$ cat src/rtl/muldiv_unit.sv
// rtl/muldiv_unit.sv - iterative RV32M/RV64M multiply/divide unit beside the Execute-stage ALU
module muldiv_unit #(
   parameter int XLEN = 32,
   parameter int CNTW = $clog2(XLEN)
) (
   input  logic            clk,
   input  logic            reset,
   input  logic            start_E,
   input  logic [2:0]      funct3_E,
   input  logic [XLEN-1:0] SrcA_E,
   input  logic [XLEN-1:0] SrcB_E,
   input  logic [4:0]      rd_E,
   input  logic            Flush_E,
   output logic            busy,
   output logic            done,
   output logic [XLEN-1:0] result_M,
   output logic [4:0]      rd_M,
   output logic            stall_req
);

   localparam int              AW       = 2 * XLEN + 1;
   localparam logic [XLEN-1:0] INT_MIN  = {1'b1, {(XLEN-1){1'b0}}};
   localparam logic [CNTW-1:0] CNT_INIT = CNTW'(XLEN - 1);

   typedef enum logic [1:0] {
      S_IDLE = 2'd0,
      S_CALC = 2'd1,
      S_ADJ  = 2'd2,
      S_DONE = 2'd3
   } state_t;

   state_t          state_q, state_d;
   logic [CNTW-1:0] cnt_q, cnt_d;
   logic [2:0]      op_q, op_d;
   logic [4:0]      rd_lat_q, rd_lat_d;
   logic            neg_q, neg_d;
   logic [AW-1:0]   acc_q, acc_d;
   logic [XLEN-1:0] opb_q, opb_d;
   logic [XLEN-1:0] result_q, result_d;
   logic [4:0]      rd_q, rd_d;

   logic            accept, is_mul, signed_a, signed_b, sign_a, sign_b;
   logic            div_zero, div_ovf, fast;
   logic [XLEN-1:0] mag_a, mag_b, fast_res;

   // Request decode: operand magnitudes and the two RISC-V special division cases.
   always_comb begin
      accept   = (state_q == S_IDLE) & start_E & ~Flush_E & ~reset;
      is_mul   = ~funct3_E[2];
      signed_a = (funct3_E == 3'b001) | (funct3_E == 3'b010) |
                 (funct3_E == 3'b100) | (funct3_E == 3'b110);
      signed_b = (funct3_E == 3'b001) | (funct3_E == 3'b100) | (funct3_E == 3'b110);
      sign_a   = signed_a & SrcA_E[XLEN-1];
      sign_b   = signed_b & SrcB_E[XLEN-1];
      mag_a    = sign_a ? -SrcA_E : SrcA_E;
      mag_b    = sign_b ? -SrcB_E : SrcB_E;
      div_zero = funct3_E[2] & (SrcB_E == '0);
      div_ovf  = funct3_E[2] & ~funct3_E[0] & (SrcA_E == INT_MIN) & (SrcB_E == '1);
      fast     = div_zero | div_ovf;
      if (div_zero) begin
         fast_res = funct3_E[1] ? SrcA_E : '1;
      end else begin
         fast_res = funct3_E[1] ? '0 : SrcA_E;
      end
   end

   logic [XLEN:0]     mul_sum, div_hi, div_diff;
   logic              div_ge;
   logic [AW-1:0]     mul_next, div_shift, div_next;
   logic [2*XLEN-1:0] prod_s;
   logic [XLEN-1:0]   quo_s, rem_s, adj_res;

   // Multiply: {hi+carry, multiplier} shifts right; divide: {remainder, quotient} shifts left.
   always_comb begin
      mul_sum   = acc_q[AW-1:XLEN] + (acc_q[0] ? {1'b0, opb_q} : '0);
      mul_next  = {1'b0, mul_sum, acc_q[XLEN-1:1]};
      div_shift = {acc_q[AW-2:0], 1'b0};
      div_hi    = div_shift[AW-1:XLEN];
      div_ge    = div_hi >= {1'b0, opb_q};
      div_diff  = div_hi - {1'b0, opb_q};
      div_next  = div_ge ? {div_diff, div_shift[XLEN-1:1], 1'b1} : div_shift;
      prod_s    = neg_q ? -acc_q[2*XLEN-1:0] : acc_q[2*XLEN-1:0];
      quo_s     = neg_q ? -acc_q[XLEN-1:0] : acc_q[XLEN-1:0];
      rem_s     = neg_q ? -acc_q[2*XLEN-1:XLEN] : acc_q[2*XLEN-1:XLEN];
      case (op_q)
         3'b000:                 adj_res = prod_s[XLEN-1:0];
         3'b001, 3'b010, 3'b011: adj_res = prod_s[2*XLEN-1:XLEN];
         3'b100, 3'b101:         adj_res = quo_s;
         default:                adj_res = rem_s;
      endcase
   end

   always_ff @(posedge clk) begin
      if (reset) begin
         state_q <= S_IDLE;
      end else begin
         state_q <= state_d;
      end
   end

   always_comb begin
      state_d = state_q;
      case (state_q)
         S_IDLE:  if (accept) state_d = fast ? S_DONE : S_CALC;
         S_CALC:  if (cnt_q == '0) state_d = S_ADJ;
         S_ADJ:   state_d = S_DONE;
         S_DONE:  state_d = S_IDLE;
         default: state_d = S_IDLE;
      endcase
      if (Flush_E) begin
         state_d = S_IDLE;
      end
   end

   always_comb begin
      busy      = (state_q != S_IDLE);
      done      = (state_q == S_DONE);
      stall_req = accept | (state_q == S_CALC) | (state_q == S_ADJ);
      result_M  = result_q;
      rd_M      = rd_q;
   end

   always_comb begin
      cnt_d    = cnt_q;
      op_d     = op_q;
      rd_lat_d = rd_lat_q;
      neg_d    = neg_q;
      acc_d    = acc_q;
      opb_d    = opb_q;
      result_d = result_q;
      rd_d     = rd_q;
      case (state_q)
         S_IDLE: begin
            if (accept) begin
               op_d     = funct3_E;
               rd_lat_d = rd_E;
               neg_d    = (funct3_E[2] & funct3_E[1]) ? sign_a : (sign_a ^ sign_b);
               acc_d    = {{(XLEN+1){1'b0}}, (is_mul ? mag_b : mag_a)};
               opb_d    = is_mul ? mag_a : mag_b;
               cnt_d    = CNT_INIT;
               if (fast) begin
                  result_d = fast_res;
                  rd_d     = rd_E;
               end
            end
         end
         S_CALC: begin
            acc_d = op_q[2] ? div_next : mul_next;
            if (cnt_q != '0) begin
               cnt_d = cnt_q - CNTW'(1);
            end
         end
         S_ADJ: begin
            if (!Flush_E) begin
               result_d = adj_res;
               rd_d     = rd_lat_q;
            end
         end
         default: begin
         end
      endcase
   end

   always_ff @(posedge clk) begin
      if (reset) begin
         cnt_q    <= '0;
         op_q     <= '0;
         rd_lat_q <= '0;
         neg_q    <= 1'b0;
         acc_q    <= '0;
         opb_q    <= '0;
         result_q <= '0;
         rd_q     <= '0;
      end else begin
         cnt_q    <= cnt_d;
         op_q     <= op_d;
         rd_lat_q <= rd_lat_d;
         neg_q    <= neg_d;
         acc_q    <= acc_d;
         opb_q    <= opb_d;
         result_q <= result_d;
         rd_q     <= rd_d;
      end
   end

endmodule

$ cat config.mk
export PLATFORM = asap7
export DESIGN_NAME = muldiv_unit
export DESIGN_NICKNAME = d
export VERILOG_FILES = /design/src/rtl/muldiv_unit.sv
export SDC_FILE = /design/constraint.sdc
export NUM_CORES = 1
export LEC_CHECK = 0
export BUFFER_PORTS_ARGS = -buffer_cell BUFx2_ASAP7_75t_R
export CAP_MARGIN = 20
export CORE_MARGIN = 2.5
export CORE_UTILIZATION = 45
export CORNER = WC
export DETAILED_ROUTE_END_ITERATION = 12
export GPL_ROUTABILITY_DRIVEN = 0
export PLACE_DENSITY = 0.7
export SLEW_MARGIN = 20
export SYNTH_ARGS = -nofsm -noshare
export SYNTH_HDL_FRONTEND = slang
export SYNTH_SLANG_ARGS = --single-unit
export TNS_END_PERCENT = 5
$ cat constraint.sdc
# times in ps, capacitances in fF
create_clock -name clk -period 1060 [get_ports clk]
set_input_delay 159 -clock clk [delete_from_list [all_inputs] [get_ports clk]]
set_output_delay 159 -clock clk [all_outputs]
set_load 3 [all_outputs]
Word-level counts from Yosys, hierarchy flattened
Cells that the tools add are included.
{"block": "totals", "register_bits": 150, "input_bits": 76}
{"block": "op_classes", "add_sub_neg": 8, "magnitude_cmp": 1, "eq_ne": 19, "mux": 32, "bitwise_logic": 22, "n_reduce_logical": 16}
{"cell": "two-way mux 32 bit", "n": 13}
{"cell": "two-way mux 65 bit", "n": 3}
{"cell": "case mux 65 bit (2 select lines)", "n": 1}
{"cell": "negator 32 bit", "n": 4}
{"cell": "case mux 32 bit (3 select lines)", "n": 1}
{"cell": "equality test 32 bit, second input constant", "n": 2}
{"cell": "two-way mux 64 bit", "n": 1}
{"cell": "negator 64 bit", "n": 1}
{"cell": "case mux 32 bit (2 select lines)", "n": 1}
{"cell": "adder 33 x 32 -> 33 bit", "n": 1}
{"cell": "greater-or-equal comparator 33 x 32 -> 1 bit", "n": 1}
{"cell": "subtractor 33 x 32 -> 33 bit", "n": 1}
{"cell": "logical NOT 32 bit", "n": 1}
{"cell": "two-way mux 5 bit", "n": 5}
{"cell": "case mux 5 bit (2 select lines)", "n": 2}
{"cell": "equality test 3 bit, second input constant", "n": 4}
{"cell": "AND 1 bit", "n": 10}
{"cell": "equality test 3 x 2 -> 1 bit, second input constant", "n": 3}
{"cell": "!= test 2 bit, second input constant", "n": 4}
{"cell": "OR 1 bit", "n": 8}
{"cell": "case mux 2 bit (4 select lines)", "n": 1}
{"cell": "equality test 3 x 1 -> 1 bit, second input constant", "n": 2}
{"cell": "two-way mux 2 bit", "n": 3}
{"cell": "AND reduction 2 bit", "n": 3}
{"cell": "other kinds (16)", "n": 22}

Logic depth before layout (Yosys ltp)
Gate-level depths: netlist of the first run.
{"block": "logic_depth", "depth_word": 9, "mapped_depth": 19, "mapped_depth_nobuf": 12}

Worst setup path after synthesis of the first run
No wires, ideal clock.
{"block": "synth_path", "kind": "flip-flop to flip-flop", "startpoint": "reg acc_q[0]", "endpoint": "reg acc_q[51]", "arrival_ps": 972.5, "required_time_ps": 1032.4, "path_slack_ps": 59.9, "stages_incl_launch_ff": 20, "n_path_buf": 7, "cell_sequence": "DFFHQNx1 BUFx2 BUFx2 BUFx3 BUFx2 BUFx2 BUFx2 OR3x1 FAx1 INVx1 AO21x1 OA33x2 AND3x1 OR4x1 AO21x1 AND2x2 XNOR2x2 AO21x1 OA211x2 BUFx2"}
{"block": "synth_via", "elab_chain_len": 4}
{"item": "start: declaration", "line_no": "37", "rtl": "logic [AW-1:0] acc_q, acc_d;"}
{"item": "start signal: assignment", "line_no": "170", "rtl": "acc_q <= '0;"}
{"item": "start signal: assignment", "line_no": "179", "rtl": "acc_q <= acc_d;"}
{"item": "two-way mux 32 bit", "line_no": "75", "rtl": "mul_sum = acc_q[AW-1:XLEN] + (acc_q[0] ? {1'b0, opb_q} : '0);"}
{"item": "adder 33 x 32 -> 33 bit", "line_no": "75"}
{"item": "two-way mux 65 bit", "line_no": "148", "rtl": "acc_d = op_q[2] ? div_next : mul_next;"}
{"item": "case mux 65 bit (2 select lines)", "line_no": "132", "rtl": "case (state_q)"}
Every way passes these cells.
A chain may end at the register's enable or synchronous reset.

Final worst setup path of the first run
{"block": "layout_path", "startpoint": "reg acc_q[40]", "endpoint": "reg acc_q[63]"}
{"block": "layout_via", "elab_chain_len": 4, "word_cells_on_any_way": 6}
{"item": "subtractor 33 x 32 -> 33 bit / greater-or-equal comparator 33 x 32 -> 1 bit (equally long branches)", "line_no": "80, 79"}
{"item": "two-way mux 65 bit", "line_no": "81", "rtl": "div_next = div_ge ? {div_diff, div_shift[XLEN-1:1], 1'b1} : div_shift;"}
{"item": "two-way mux 65 bit (*)", "line_no": "148"}
{"item": "case mux 65 bit (2 select lines) (*)", "line_no": "132"}
Every way passes the cells marked *; elsewhere a longest branch is shown, timed or not.

==> impl_results.md, run 1 <==
- Largest net degree at the start of global routing: 78
- Die width: 29.9 um
- CP dominant cell by count: OA21x2
- Fraction of layout cells with a size suffix above 1: 43.4%
- Worst hold path type: reg2reg
- RSZ-0062 raised after global routing: false
- Design area: 288 um2
- Vias per cell: 9.26
- GRT Max-Usage Layer: M2
- Die Area: 895 um2
- XOR/XNOR Fraction of Synth Area: 14.2%
- Post-CTS resize count: 0
- Share of synthesized registers carrying an async set or reset: 0%
- Count of different cell masters after synthesis: 45
- Total Nets Final: 2453
- Post-Syn Area: 279 um2
- FF+latch area: 43.8 um2
- Crit path buf inv count: 2
- Placed Area: 279 um2
- Compound-Gate Fraction of Synth Area: 32.0%
- Pins over their slew limit: 0
- Core area: 610 um2
- Req. time, crit path: 1145 ps
- Final min period: 829 ps
- Top cell type by total area after synthesis: DFFHQNx1
- Total Wirelength: 8340 um
- M4 usage: 3.70%
- Peak Freq: 1210 MHz
- Critical Path End Type: register
- Power Dens Cells: 1820 nW/um2
- Sw Share: 32.5%
- M3 Use GR: 21.5%
- Routed length per instance: 3.25 um
- FP Rows: 91
- Clock-pin slew on the worst setup and hold paths: 20 ps
- Setup Buffers After CTS: 0
- Leak: 4010 nW
- Hold Path Stages: 1
- CP arrival: 914 ps
- Final Cycle Share: 78.2%
- Initial Utilization: 45.7%
- Post-synth top flop: DFFHQNx1
- Fill cells: 2999
- Largest family of logic cells by synthesized area: compound AO/OA/AOI/OAI gates
- Final Hold Fails: 0
- Register area share after synthesis: 15.7%
- Num CTS Buffers: 17
- Routed via count: 23800
- Clk buf depth: 2
- Synth top area share: 15.7%
- IO Count: 116
- Flop pwr share: 29.6%
- Post-cts hold buffer count: 0
- GR Layer Usage M2: 23.9%
- CP Max Fanout: 22
- Psw: 0.171 mW
- H-tree depth: 4
- CTS sink cnt: 150
- TritonCTS clock tree: done
- Worst Path Class, Setup: reg2reg
- Vias in the first global route: 20100
- Top cells by area, synth: DFFHQNx1 (16%), XNOR2x2 (12%), AO21x1 (7.8%), BUFx2 (5.7%), OA21x2 (5.3%)
- Mean Syn Cell Area: 0.115 um2
- First-pass GRT wire length: 12100 um
- Critical path startpoint category: register
- Area Growth Syn to Fin: 3.14%
- Hold Path Origin: rd_M[1]
- Status: finished clean
- Global Route Usage Sum: 10.7%
- Critical path origin: acc_q[40]
- Ant diodes: 0
- Int Pwr: 0.350 mW
- Initial DRT Pass Iterations: 5
- I/O Buffers: 115
- Family with the most delay on the worst path: compound AO/OA/AOI/OAI gates
- Gr ovfl total: 0
- Setup-failing EPs final: 0
- DP Wirelength: 6470 um
- Clock Skew: 8.85 ps
- Initial DRC count: 615
- Max Cap Viol: 0
- Critical path's largest stage delay: 133 ps
- Simple-gate share of the synthesized area: 26.7%
- Clock network power share: 35.0%
- Setup TNS Final: 0 ps
- Footprint of the multi-input gates: 212 um2
- Worst slew margin: 17.3%
- Slew @ Worst Pin: 265 ps
- Post-synthesis adder-cell area fraction: 2.92%
- Critical-path top delay cell: DFFHQNx1
- R2R Path Start: acc_q[40]
- YS warnings: 1
- Combinational power share: 35.4%
- Critical path depth: 11
- Die Y: 29.9 um
- Number of routed nets with antenna violations: 0
- R2R depth: 11
- Clk root buf: BUFx8
- Post-synthesis register bit count: 150
- Peak VDD IR: 0.00142 V
- Clock Latency Late Sink: 118 ps
- Synth Instances: 2429
- DRC: 0
- Syn_nets: 2507
- Worst-path cell chain: INVx1 > OA211x2 > OA21x2 > OA21x2 > OR3x1 > AO21x1 > NAND2x1 > BUFx3 > NOR3x1 > OA33x2 > AOI221x1
[cell families (layout without fill, tap and decap cells)]
family | Yosys count | count (layout)
flops | 150 | 150
xor+xnor | 247 | 247
buf+inv | 377 | 336
simple gates | 811 | 811
fa+ha+maj | 61 | 61
compound gates | 783 | 783
[power by group through the flow]
stage	Combinational (mW)	Sequential [mW]	Clock, mW
2_1_floorplan	0.165	0.151	0
3_3_place_gp	0.181	0.159	0
3_5_place_dp	0.182	0.159	0
4_1_cts	0.183	0.155	0.183
5_1_grt	0.191	0.155	0.189
6_report	0.186	0.155	0.184
[final timing paths]
kind | slack (ps) | to
setup / recovery | 231 | acc_q[63]
hold / removal | 87 | rd_M[1]
setup reg to reg | 231 | acc_q[63]
hold reg to reg | 87 | rd_M[1]
[cells in the mapped netlist, types with 2 or more instances]
cell type / count
OA31x2: 7
AO211x2: 3
NAND2x1: 125
AO221x1: 62
AND2x2: 169
AND3x1: 106
AOI21x1: 50
AND5x1: 21
AO22x1: 17
OR4x1: 30
AO33x2: 2
DFFHQNx1: 150
MAJx2: 59
OAI22x1: 4
BUFx2: 217
OR3x1: 102
OAI21x1: 28
AOI211x1: 39
OA21x2: 145
AO32x1: 32
BUFx3: 11
FAx1: 2
OR5x1: 8
NOR3x1: 9
AND4x1: 54
OA33x2: 4
AO21x1: 248
AO31x2: 6
OA22x2: 9
INVx1: 145
OA211x2: 114
NOR2x1: 113
XOR2x2: 43
OA222x2: 8
XNOR2x2: 204
NAND3x1: 11
AOI221x1: 2
OR2x2: 61
BUFx6f: 3
[flip-flops by register name (all words and copies together) (netlist names)]
name      count
result_M     32
rd_M          5
state_q       2
rd_lat_q      5
op_q          3
acc_q        65
neg_q         1
cnt_q         5
opb_q        32
[final cells by class]
| class | count | share of cell area, % |
|---|---|---|
| clock buffer | 24 | 2.49 |
| sequential | 150 | 15.2 |
| inverter | 145 | 2.22 |
| timing repair buffer | 159 | 4.24 |
| tap | 182 | 1.84 |
| multi-input combinational | 1902 | 73.5 |
| clock inverter | 8 | 0.435 |
[metal layers]
metal / vias up / share of wire [%] / wire (um)
M7: - / 0 / 0
M3: 1972 / 48 / 4020
M4: 189 / 13 / 1120
M5: 5 / 3.3 / 274
M2: 13100 / 35 / 2920
M6: 0 / 0.19 / 16
M1: 8574 / - / -
[worst reg2reg max path, delay by kind of cell (launching register included)]
kind,cells,stage delay [ps]
buffers and inverters,2,181
AOI/OAI and AO/OA,6,306
and+or+nand+nor,3,178
DFF,1,133
[stage by stage]
stage	utilization [%]	hold WS [ps]	power, mW	worst slack (ps)	std cells
2_1_floorplan	-	82.5	0.315	59.9	2429
3_3_place_gp	45.7	85.6	0.339	166	2534
3_5_place_dp	45.7	85.7	0.341	160	2534
4_1_cts	47.1	86.6	0.521	246	2566
5_1_grt	47.2	89.6	0.536	212	2570
6_report	47.2	86.9	0.525	231	2570
[layout by cell type (no fill, tap or decap), types with 5 or more instances in the layout]
cell type and count:
AO21x1 247, XNOR2x2 204, AND2x2 169, DFFHQNx1 147, OA21x2 145, BUFx2 144
INVx1 142, NAND2x1 125, OA211x2 114, NOR2x1 113, AND3x1 106, OR3x1 102
AO221x1 62, OR2x2 61, MAJx2 59, AND4x1 54, AOI21x1 50, XOR2x2 43
AOI211x1 39, AO32x1 32, OR4x1 30, OAI21x1 28, AND5x1 21, AO22x1 17
BUFx16f 16, NAND3x1 11, OA22x2 9, NOR3x1 9, OA222x2 8, OR5x1 8
OA31x2 7, AO31x2 6, BUFx3 5, BUFx5 5
(Power assumes the default switching activity.)
==> inputs of run 2 (changes only) <==
--- a/config.mk
+++ b/config.mk
@@ -5,6 +5,7 @@
 export SDC_FILE = /design/constraint.sdc
 export NUM_CORES = 1
 export LEC_CHECK = 0
+export ABC_AREA = 1
 export BUFFER_PORTS_ARGS = -buffer_cell BUFx2_ASAP7_75t_R
 export CAP_MARGIN = 20
 export CORE_MARGIN = 2.5
==> constraint.sdc (replaced) <==
# times in ps, capacitances in fF
create_clock -name clk -period 865 [get_ports clk]
set_input_delay 129.75 -clock clk [delete_from_list [all_inputs] [get_ports clk]]
set_output_delay 129.75 -clock clk [all_outputs]
set_load 3 [all_outputs]
==> run 2 against run 1 <==
  * Critical path depth up 3
  * Wire length rose by 5.5%
  * Highest routed layer unchanged
  * Via count increased by 8.3%
  * Final area up 18%
  * Total power grew 19%
==> impl_results.md, run 2 <==
- Fraction of layout cells with a size suffix above 1: 20.7% (-23 points)
- Post-CTS resize count: 0 (unchanged)
- Final Cycle Share: 85.6% (+7.5 points)
- Register area share after synthesis: 13.5% (-2.2 points)
- Leak: 4510 nW (+12%)
- CTS sink cnt: 150 (unchanged)
- Die Y: 31.9 um (+6.5%)
- CP arrival: 832 ps (-82 ps)
- Final min period: 741 ps (-88.0 ps)
- Highest metal used: M6
- Critical path startpoint category: register
- Status: finished clean
- Core area: 709 um2 (+16%)
- Worst slew margin: 26.6% (+9.3 points)
- Pins over their slew limit: 0 (unchanged)
- Post-synth top flop: DFFHQNx1
- Setup Buffers After CTS: 0 (unchanged)
- Post-cts hold buffer count: 0 (unchanged)
- Vias in the first global route: 22500 (+12%)
- Max Cap Viol: 0 (unchanged)
- Peak VDD IR: 0.00140 V (-1.2%)
- Post-synthesis register bit count: 150 (unchanged)
- Initial DRT Pass Iterations: 5 (unchanged)
- I/O Buffers: 115 (unchanged)
- Slew @ Worst Pin: 235 ps (-29.7 ps)
- RSZ-0062 raised after global routing: false
- Clock network power share: 34.8% (-0.2 points)
- H-tree depth: 4 (unchanged)
- Most flops, register: acc_q
- Syn_nets: 3146 (+25%)
- Number of routed nets with antenna violations: 0 (unchanged)
- Count of different cell masters after synthesis: 41 (-8.9%)
- WL M4: 1040 um (-7.5%)
- Dpl ws: 122 ps (-37.4 ps)
- DP Wirelength: 7310 um (+13%)
- Top cells by area, synth: DFFHQNx1 (13%), AOI21x1 (12%), OAI21x1 (11%), NAND2x1 (11%), NOR2x1 (9.8%)
- FP Rows: 98 (+7.7%)
- Power Total: 0.625 mW (+19%)
- Flop pwr share: 28.9% (-0.7 points)
- Clock Latency Late Sink: 127 ps (+10 ps)
- Final non-filler cell total: 3324 (+29%)
- Setup TNS Final: 0 ps (unchanged)
- Clk root buf: BUFx8
- Synth top cells by count: NAND2x1 (401), INVx1 (369), NOR2x1 (365)
- Total Nets Final: 3143 (+28%)
- Area Growth Syn to Fin: 4.52%
- Clock Skew: 14.5 ps (+5.70 ps)
- Int Pwr: 0.376 mW (+7.4%)
- Global Route Usage Sum: 10.2% (-0.44 points)
- Worst Path Class, Setup: reg2reg
- Initial Utilization: 45.8% (+0.059 points)
- Commonest non-fill, non-tap cell in the layout: NAND2x1
- IO Count: 116 (unchanged)
- Req. time, crit path: 956 ps (-189 ps)
- Peak Freq: 1350 MHz (+12%)
- Gr ovfl total: 0 (unchanged)
- Synth Instances: 3068 (+26%)
- Setup-failing EPs final: 0 (unchanged)
- Total Wirelength: 8800 um (+5.5%)
- Share of synthesized registers carrying an async set or reset: 0% (unchanged)
- Largest net degree at the start of global routing: 58 (-26%)
- YS warnings: 1 (unchanged)
- Initial DRC count: 416 (-32%)
- TritonCTS clock tree: done
- Most frequent cell after synthesis: NAND2x1
- Clk buf depth: 2 (unchanged)
- Sw Share: 39.1% (+6.6 points)
- CP Max Fanout: 16 (-27%)
- Routed length per instance: 2.65 um (-18%)
- Placed Cells: 3286 (+30%)
- WL M2: 3310 um (+14%)
- Mean Syn Cell Area: 0.106 um2 (-7.9%)
- Most frequent cells in the layout: NAND2x1 (401), NOR2x1 (365), INVx1 (361), AOI21x1 (338), OAI21x1 (301)
- DRC: 0 (unchanged)
- Flip-flop count of the largest register after layout: 65 (unchanged)
- Combinational power share: 36.3% (+0.9 points)
- First-pass GRT wire length: 12900 um (+7.2%)
- Top cell type by total area after synthesis: DFFHQNx1
- Post-Syn Area: 325 um2 (+16%)
- Final Hold Fails: 0 (unchanged)
- Synth top area share: 13.5% (-2.2 points)
- Critical Path End Type: register
- Power Dens Cells: 1840 nW/um2 (+1.1%)
- Routed via count: 25800 (+8.3%)
- DR WL M3: 4240 um (+5.6%)
- Setup ws final: 124 ps (-107 ps)
- Clock-pin slew on the worst setup and hold paths: 24 ps (+4 ps)
- Die Area: 1020 um2 (+13%)
- Worst hold path type: in2reg
- Vias per cell: 7.76 (-16%)
- Ant diodes: 0 (unchanged)
- Psw: 0.245 mW (+44%)
- Num CTS Buffers: 17 (unchanged)
- Die width: 31.9 um (+6.5%)
-- run 2: changes by cell type after synthesis, moves of 94 or more --
cell / previous run / this run
XOR2x2: 43 / 146
INVx1: 145 / 369
AOI21x1: 50 / 338
BUFx2: 217 / 123
NAND2x1: 125 / 401
OAI21x1: 28 / 301
NOR2x1: 113 / 365
XNOR2x2: 204 / 22
OA211x2: 114 / 9
-- run 2: stage by stage --
stage / util (%) / instance area, um2 / hold WS [ps]
2_1_floorplan: - / 325 / 80.0
3_3_place_gp: 46.2 / 328 / 93.4
3_5_place_dp: 46.3 / 328 / 94.7
4_1_cts: 47.7 / 338 / 54.3
5_1_grt: 47.9 / 339 / 48.8
6_report: 47.9 / 339 / 57.9
-- run 2: power groups by stage --
| stage | combinational [mW] | clock [mW] | sequential, mW |
|---|---|---|---|
| after global placement | 0.222 | 0 | 0.186 |
| after floorplan | 0.199 | 0 | 0.180 |
| after CTS | 0.225 | 0.218 | 0.180 |
| after global routing | 0.236 | 0.225 | 0.181 |
| final | 0.227 | 0.218 | 0.181 |
| after detailed placement | 0.225 | 0 | 0.186 |
-- run 2: cell type report --
cell class | count | area, um2
inverter | 387 | 17.4
clock buffer | 17 | 5.31
timing repair buffer | 171 | 14.1
fill | 3967 | 369
multi-input combinational | 2338 | 247
tap | 246 | 7.17
sequential | 150 | 43.8
clock inverter | 15 | 4.78
-- run 2: worst paths after layout --
path | startpoint | to | slack, ps | cells past startpoint
worst max register to register | opb_q[1] | acc_q[37] | 124 | 14
worst min register to register | op_q[0] | op_q[0] | 96 | 1
worst max-delay path | opb_q[1] | acc_q[37] | 124 | 14
worst min-delay path | rd_E[0] | rd_lat_q[0] | 58 | 2
-- run 2: kinds of logic after synthesis --
family | synth area share, %
compound gates | 34.9
buf+inv | 10.5
simple gates | 31.9
xor+xnor | 8.41
flops | 13.5
fa+ha+maj | 0.772
-- run 2: routing by layer --
metal	vias to the layer above	track usage [%]
M7	-	0
M2	14000	23.9
M5	2	1.88
M1	9997	-
M3	1658	20.6
M4	177	3.08
M6	0	0
-- run 2: worst max-delay path: stages (launching register included) --
cell and delay (ps):
DFFHQNx1 112, INVx1 70, FAx1 72, NAND2x1 41, AOI21x1 27, NAND2x1 34, AOI21x1 31, OAI21x1 50
NAND2x2 33, NOR2x2 56, BUFx5 81, NAND2x1 23, AOI21x1 22, OAI21x1 23, AOI21x1 23
